File: config.mk
export PLATFORM = ihp-sg13g2
export DESIGN_NAME = misr_sig_ctrl
export DESIGN_NICKNAME = d
export VERILOG_FILES = /design/src/rtl/misr_ctrl_pkg.sv /design/src/rtl/misr_sig_ctrl.sv
export SDC_FILE = /design/constraint.sdc
export NUM_CORES = 1
export LEC_CHECK = 0
export BUFFER_PORTS_ARGS = -buffer_cell sg13g2_buf_2
export CORE_MARGIN = 20
export CORE_UTILIZATION = 36
export CTS_CLUSTER_SIZE = 6
export DETAILED_ROUTE_END_ITERATION = 8
export PLACE_DENSITY_LB_ADDON = 0.1
export SLEW_MARGIN = 20
export SYNTH_ARGS = -nofsm -noshare
export SYNTH_HDL_FRONTEND = slang
export SYNTH_SLANG_ARGS = --single-unit
File: constraint.sdc
create_clock -name clk -period 1.63 [get_ports clk]
set_input_delay 0.163 -clock clk [delete_from_list [all_inputs] [get_ports clk]]
set_output_delay 0.163 -clock clk [all_outputs]
set_load 0.1 [all_outputs]
File: src/rtl/misr_ctrl_pkg.sv
// Shared types and constants for the MISR signature controller.
package misr_ctrl_pkg;

    typedef enum logic [2:0] {
        ST_IDLE,
        ST_CLEAR,
        ST_RUN,
        ST_CHECK,
        ST_DONE
    } state_e;

    // Value the MISR loads while misr_clr_n is low; users take the low N bits.
    localparam logic [63:0] MISR_SEED = 64'd1;

endpackage

File: src/rtl/misr_sig_ctrl.sv
// Sequences one MISR compaction run: clear, count valid samples, compare
// the final signature against the golden value and pulse done.
module misr_sig_ctrl
    import misr_ctrl_pkg::*;
#(
    parameter int N     = 64,
    parameter int CNT_W = 16
) (
    input  logic             clk,
    input  logic             rst,
    input  logic             start,
    input  logic             abort,
    input  logic [CNT_W-1:0] cfg_len,
    input  logic [N-1:0]     cfg_coeff,
    input  logic [N-1:0]     cfg_golden,
    input  logic             sample_valid,
    input  logic [N-1:0]     misr_sig,
    output logic             misr_en,
    output logic             misr_clr_n,
    output logic [N-1:0]     misr_coeff,
    output logic             busy,
    output logic             done,
    output logic             pass,
    output logic [N-1:0]     sig_out
);

    state_e           state_q, state_d;
    logic [CNT_W-1:0] count_q, count_d;
    logic [CNT_W-1:0] len_q, len_d;
    logic [N-1:0]     coeff_q, coeff_d;
    logic [N-1:0]     golden_q, golden_d;
    logic             pass_q, pass_d;
    logic [N-1:0]     sig_q, sig_d;

    // State, counter, latched configuration and result registers.
    always_ff @(posedge clk) begin
        if (rst) begin
            state_q  <= ST_IDLE;
            count_q  <= '0;
            len_q    <= '0;
            coeff_q  <= '0;
            golden_q <= '0;
            pass_q   <= 1'b0;
            sig_q    <= '0;
        end else begin
            state_q  <= state_d;
            count_q  <= count_d;
            len_q    <= len_d;
            coeff_q  <= coeff_d;
            golden_q <= golden_d;
            pass_q   <= pass_d;
            sig_q    <= sig_d;
        end
    end

    // Next-state, sample counting, result capture and per-state outputs.
    always_comb begin
        state_d  = state_q;
        count_d  = count_q;
        len_d    = len_q;
        coeff_d  = coeff_q;
        golden_d = golden_q;
        pass_d   = pass_q;
        sig_d    = sig_q;
        misr_en  = 1'b0;
        done     = 1'b0;

        case (state_q)
            ST_IDLE: begin
                if (start) begin
                    len_d    = cfg_len;
                    coeff_d  = cfg_coeff;
                    golden_d = cfg_golden;
                    count_d  = '0;
                    pass_d   = 1'b0;
                    sig_d    = '0;
                    state_d  = ST_CLEAR;
                end
            end
            ST_CLEAR: begin
                if (abort) begin
                    pass_d  = 1'b0;
                    state_d = ST_IDLE;
                end else if (len_q == '0) begin
                    state_d = ST_CHECK;
                end else begin
                    state_d = ST_RUN;
                end
            end
            ST_RUN: begin
                misr_en = sample_valid;
                // Abort takes priority over a sample, even the final one.
                if (abort) begin
                    pass_d  = 1'b0;
                    state_d = ST_IDLE;
                end else if (sample_valid) begin
                    count_d = count_q + CNT_W'(1);
                    if (count_q == len_q - CNT_W'(1)) begin
                        state_d = ST_CHECK;
                    end
                end
            end
            ST_CHECK: begin
                sig_d   = misr_sig;
                pass_d  = (misr_sig == golden_q);
                state_d = ST_DONE;
            end
            ST_DONE: begin
                done    = 1'b1;
                state_d = ST_IDLE;
            end
            default: begin
                state_d = ST_IDLE;
            end
        endcase
    end

    assign busy       = (state_q != ST_IDLE);
    assign misr_clr_n = !(rst || (state_q == ST_CLEAR));
    assign misr_coeff = coeff_q;
    assign pass       = pass_q;
    assign sig_out    = sig_q;

endmodule

==> results of run 1 <==
[metal layers]
layer	part of all wire [%]	up-vias	wire (um)	track usage, %
Metal5	0	-	0	0
Metal1	-	5428	-	-
Metal2	49	4461	27000	20.6
Metal3	49	86	26900	16.4
Metal4	1.8	0	1000	0.134
[registers in the layout, summed over array words and instances (netlist names)]
name,cells
golden_q,64
misr_coeff,64
sig_out,64
count_q,16
len_q,16
state_q,3
pass,1
[final cells by class]
class / instances / area, sq um
fill: 3288 / 27200
sequential: 228 / 11200
multi-input combinational: 892 / 8050
timing repair buffer: 485 / 4290
clock buffer: 49 / 2030
tie: 228 / 1650
inverter: 24 / 131
[Yosys cell counts (7+ instances only)]
| master | count |
|---|---|
| a21oi_1 | 218 |
| a22oi_1 | 7 |
| buf_1 | 47 |
| buf_2 | 33 |
| dfrbpq_1 | 228 |
| inv_1 | 24 |
| mux2_1 | 7 |
| nand2_1 | 369 |
| nand2b_1 | 16 |
| nand3_1 | 69 |
| nand4_1 | 17 |
| nor2_1 | 29 |
| nor2b_1 | 15 |
| nor3_1 | 10 |
| nor4_1 | 15 |
| o21ai_1 | 15 |
| xnor2_1 | 37 |
| xor2_1 | 35 |
[metrics by stage]
step / hold WS, ns / util (%)
after floorplan: 0.269 / -
after global placement: 0.284 / 46.1
after detailed placement: 0.290 / 46.2
after CTS: 0.00122 / 49.9
after global routing: 0.0000271 / 50.1
final: 0.0309 / 50.1
[kinds of logic (layout without fill, tap and decap cells)]
family	after synthesis	after routing	share of synthesized area, %
DFF	228	228	55.3
muxes	7	7	0.628
AOI/OAI and AO/OA	245	245	11.2
and+or+nand+nor	568	568	22.8
xor gates and xnor gates	72	72	5.17
buffers and inverters	116	558	4.95
other	1	228	0.0359
[worst max-delay path: cells and delay by family (launching register included)]
kind | cells | cell delay (ns)
buffers and inverters | 4 | 0.55
AND/OR/NAND/NOR | 3 | 0.43
flip-flops | 1 | 0.24
AO/OA/AOI/OAI | 1 | 0.08
[where the power goes]
part           internal, mW  switching [mW]
sequential             8.00           0.135
clock                  3.95            1.85
combinational         0.626            1.42
total                  12.6            3.41
[path summary, 6_finish.rpt]
kind,cells after the start,end,start
setup / recovery,8,golden_q[3],state_q[2]
hold / removal,3,len_q[15],cfg_len[15]
setup reg to reg,8,golden_q[3],state_q[2]
hold reg to reg,2,misr_coeff[36],misr_coeff[36]
[cell usage in the layout, fill, tap and decap left out]
| cell type | instances |
|---|---|
| nand4_1 | 17 |
| xor2_1 | 35 |
| nor2_2 | 2 |
| or4_1 | 4 |
| buf_4 | 3 |
| nand2b_1 | 16 |
| nor2b_1 | 15 |
| nor3_2 | 1 |
| mux2_1 | 7 |
| nor4_2 | 5 |
| nor2_1 | 28 |
| or2_1 | 4 |
| buf_1 | 119 |
| buf_16 | 40 |
| nor4_1 | 14 |
| inv_1 | 24 |
| dlygate4sd3_1 | 6 |
| and3_1 | 3 |
| and2_1 | 5 |
| a22oi_1 | 7 |
| nand2_1 | 369 |
| a21o_1 | 1 |
| a21oi_1 | 218 |
| nand3_1 | 69 |
| tiehi | 228 |
| a221oi_1 | 4 |
| and4_1 | 1 |
| o21ai_1 | 15 |
| nor3_1 | 10 |
| xnor2_1 | 37 |
| nand3b_1 | 5 |
| buf_8 | 12 |
| dfrbpq_1 | 228 |
| buf_2 | 354 |
[what timing repair did]
action,4_1_cts,5_1_grt
setup buffers,0,0
setup endpoints to repair,0,1
endpoints found under the hold margin,2,4
resized for setup,0,1
hold buffers,2,4
==> summary.txt, run 1 <==
Residual DRC = 0
Synth top area share = 55.3%
clk sinks = 228
post-synthesis register bit count = 228
crit path time final = 1.44 ns
number of I/O port buffers = 345
CTS tree = built
DRT Wirelength = 55.0 mm
Die W = 277 um
sequential area share after synthesis = 55.3%
initial core utilization = 37.0%
RSZ-0062 raised after global routing = false
worst hold path type = primary input to flop
Synth Instances = 1237
total negative slack = 0 ns
non-filler cells, final = 1906
initial antenna violation count = 0
Worst-path clk slew = 0.03 ns
ANT cells = 0
synthesized cell area = 0.0202 sq mm
r2r setup slk = 0.19 ns
FP Rows = 61
Synth Flop Type = dfrbpq_1
MaxCap Viol Count = 0
part of the cycle the worst path needs = 88.0%
skew final = 0.00975 ns
routed len/inst = 28.8 um
gpl congestion = 0.587
Worst path slowest cell = dfrbpq_1
most frequent cell on the critical path = buf_1
cell taking the most area after synthesis = dfrbpq_1
boundary pin count = 346
number of buffers on the longest clock path = 3
Mean Syn Cell Area = 16.3 sq um
H-Tree Depth = 3
critical path class = flop to flop
ratio of cells with drive above 1 in the final layout = 21.9%
Final Hold Viols = 0
Worst Tran Pin Value = 0.361 ns
worst path arrival time = 1.60 ns
Root Driver = buf_8
Synth Warn # = 1
Synth area leaders = dfrbpq_1, nand2_1, a21oi_1
Max VDD drop = 8.35 mV
via count of the first global-routing pass = 10.7k
area grow syn2layout = 35.2%
drt pass-1 iters = 4
die height = 277 um
via count = 9975
Final ANT Viol Nets = 0
Place WS = 0.0585 ns
worst path required time = 1.80 ns
Via-to-Cell Ratio = 5.23
first-pass GRT wire length = 79.3 mm
Placed Cells incl. Taps = 1851
post-DP HPWL = 46.1 mm
CP endpoint kind = flop
leakage = 1830 nW
max-fanout violation count = 0
Die Area = 0.0767 sq mm
final setup fails = 0
design area = 0.0273 sq mm
Clock Latency Late Sink = 0.30 ns
max frequency = 0.697 GHz
core area = 0.0546 sq mm
Post-DP Area = 0.0252 sq mm
CP peak stage delay = 0.24 ns
Cell variety after synth = 32
Layout Nets = 2119
Power, Total = 16.0 mW
Cell Pwr Density = 585 mW/mm^2
cell breakdown of the critical path = nor3_1 -> nand2_1 -> buf_4 -> buf_1 -> buf_1 -> buf_1 -> nand2_1 -> a21oi_1
Overflow after GRT = 0
worst setup margin = 0.195 ns
Starting DRT DRC Count = 378
num tapcells = 0
pin count of the biggest net entering global routing = 9
TritonCTS buffer count = 47
status = completed
Global Route Usage Sum = 9.18%
relative slew slack = 85.6%
worst-path maximum fanout = 8
final slew viol count = 0
Worst setup SP type = flop
(Power assumes the default switching activity.)
==> inputs of run 2 (changes only) <==
==> constraint.sdc (replaced) <==
create_clock -name clk -period 1.63 [get_ports clk]
set_input_delay 0.326 -clock clk [delete_from_list [all_inputs] [get_ports clk]]
set_output_delay 0.326 -clock clk [all_outputs]
set_load 0.1 [all_outputs]
==> run 2 against run 1 <==
  * Sequential power hardly changed
  * Die area stayed put
  * Via count is 0.30% lower
  * Clock-buffer cell count stayed put
  * Non-clock buffer count is 4 lower
  * Combinational power hardly changed
  * Global-route usage is 0.22 points higher
  * Worst setup slack worse by 0.032 ns
  * Design area is 0.14% higher
  * Hold slack better by 0.16 ns
  * Wire length is 2.3% higher
  * Utilization is 0.070 points higher
  * Critical path type is now flop to output port
  * Largest cell class unchanged
  * Highest routed layer unchanged
==> summary.txt, run 2 (same netlist as run 1, synthesis figures left out) <==
worst hold path type = primary input to flop
boundary pin count = 346 (unchanged)
area grow syn2layout = 35.3%
relative slew slack = 88.2% (+2.7 points)
WHS = 0.193 ns (+0.162 ns)
gpl congestion = 0.583 (-0.63%)
Worst-path clk slew = 0.02 ns (about the same)
reg2reg end = golden_q[53]
CTS tree = built
area of the multi-input gates = 0.00805 sq mm (about the same)
Starting DRT DRC Count = 372 (-1.6%)
design area = 0.0274 sq mm (+0.14%)
CP endpoint kind = output port
Place WS = 0.186 ns (+0.127 ns)
# hold bufs at CTS = 0 (-2)
number of I/O port buffers = 345 (unchanged)
via count of the first global-routing pass = 10.6k (-0.66%)
max-fanout violation count = 0 (unchanged)
number of buffers on the longest clock path = 3 (unchanged)
Cell Pwr Density = 586 mW/mm^2 (+0.16%)
leakage = 1830 nW (+0.20%)
Max VDD drop = 20.4 mV (+140%)
post-DP HPWL = 47.0 mm (+1.9%)
worst-path maximum fanout = 8 (unchanged)
Setup Buffers After CTS = 0 (unchanged)
MaxCap Viol Count = 0 (unchanged)
first-pass GRT wire length = 81.0 mm (+2.0%)
FP Rows = 61 (unchanged)
Clock Latency Late Sink = 0.30 ns (about the same)
core area = 0.0546 sq mm (unchanged)
final setup fails = 0 (unchanged)
pin count of the biggest net entering global routing = 9 (unchanged)
total negative slack = 0 ns (unchanged)
most common cell after layout, fill and taps aside = nand2_1
worst path required time = 1.30 ns (-0.50 ns)
Placed Cells incl. Taps = 1853 (+0.11%)
Final Hold Viols = 0 (unchanged)
Post-DP Area = 0.0253 sq mm (+0.58%)
initial core utilization = 37.0% (unchanged)
Hold Path Depth = 3 (unchanged)
Worst Reg-to-Reg Cells = 7 (-1)
skew final = 0.00595 ns (-0.00381 ns)
Final ANT Viol Nets = 0 (unchanged)
RR Startpoint = state_q[0]
die height = 277 um (unchanged)
ANT cells = 0 (unchanged)
Metal4 wire length = 872 um (-13%)
Die W = 277 um (unchanged)
status = completed
worst path arrival time = 1.14 ns (-0.46 ns)
non-filler cells, final = 1902 (-0.21%)
num tapcells = 0 (unchanged)
Resize count post-CTS = 0 (unchanged)
initial antenna violation count = 0 (unchanged)
Global Route Usage Sum = 9.41% (+0.22 points)
DRT Wirelength = 56.2 mm (+2.3%)
WL Metal3 = 26.6 mm (-1.0%)
wire length on Metal2 = 28.7 mm (+6.1%)
# fillers = 3293 (+0.15%)
crit path time final = 1.47 ns (+0.0317 ns)
drt pass-1 iters = 4 (unchanged)
most frequent cells in the layout = nand2_1, buf_2, dfrbpq_1, tiehi, a21oi_1
via count = 9945 (-0.30%)
Residual DRC = 0 (unchanged)
Register Area = 0.0112 sq mm (unchanged)
clk sinks = 228 (unchanged)
r2r setup slk = 0.25 ns (+0.06 ns)
Endpoint, Worst Hold = golden_q[17]
Worst setup SP type = flop
part of the cycle the worst path needs = 90.0% (+1.9 points)
RSZ-0062 raised after global routing = false
Die Area = 0.0767 sq mm (unchanged)
final slew viol count = 0 (unchanged)
Root Driver = buf_8
hold path start = cfg_golden[17]
Overflow after GRT = 0 (unchanged)
Via-to-Cell Ratio = 5.23 (about the same)
H-Tree Depth = 3 (unchanged)
routed len/inst = 29.5 um (+2.5%)
critical path class = flop to output port
Worst Tran Pin Value = 0.295 ns (-0.0665 ns)
TritonCTS buffer count = 47 (unchanged)
max frequency = 0.682 GHz (-2.2%)
Layout Nets = 2115 (-0.19%)
final core utilization = 50.1% (+0.070 points)
Power, Total = 16.0 mW (+0.30%)
worst setup margin = 0.163 ns (-0.0317 ns)
ratio of cells with drive above 1 in the final layout = 22.8% (+0.89 points)
run 2: where the power goes:
part           internal [mW]  total (mW)  switching, mW
Clock                   3.95        5.83           1.88
Combinational          0.632        2.06           1.43
Sequential              8.00        8.14          0.140
run 2: area by class of cell:
| type | instances | area share [%] |
|---|---|---|
| Multi-Input combinational cell | 892 | 29.4 |
| Timing Repair Buffer | 481 | 15.8 |
| Clock buffer | 49 | 7.41 |
| Inverter | 24 | 0.477 |
| Sequential cell | 228 | 40.8 |
| Tie cell | 228 | 6.05 |
run 2: per-layer routing:
| layer | part of all wire, % | up-vias | track usage, % |
|---|---|---|---|
| Metal5 | 0 | - | 0 |
| Metal4 | 1.6 | 0 | 0.0392 |
| Metal2 | 51 | 4432 | 22.0 |
| Metal3 | 47 | 98 | 16.2 |
| Metal1 | - | 5415 | - |
run 2: worst max-delay path by stage:
stage,endpoint,start,cells past startpoint,slack (ns)
after floorplan,done,state_q[2],3,0.06
after global placement,pass,misr_sig[48],7,0.16
after detailed placement,pass,misr_sig[2],7,0.19
after CTS,done,state_q[2],3,0.14
after global routing,done,state_q[2],3,0.04
final,done,state_q[2],3,0.16
run 2: worst max-delay path, stage by stage (launching register included):
cell      delay (ns)
dfrbpq_1        0.27
inv_1           0.16
nor3_1          0.15
buf_2           0.26
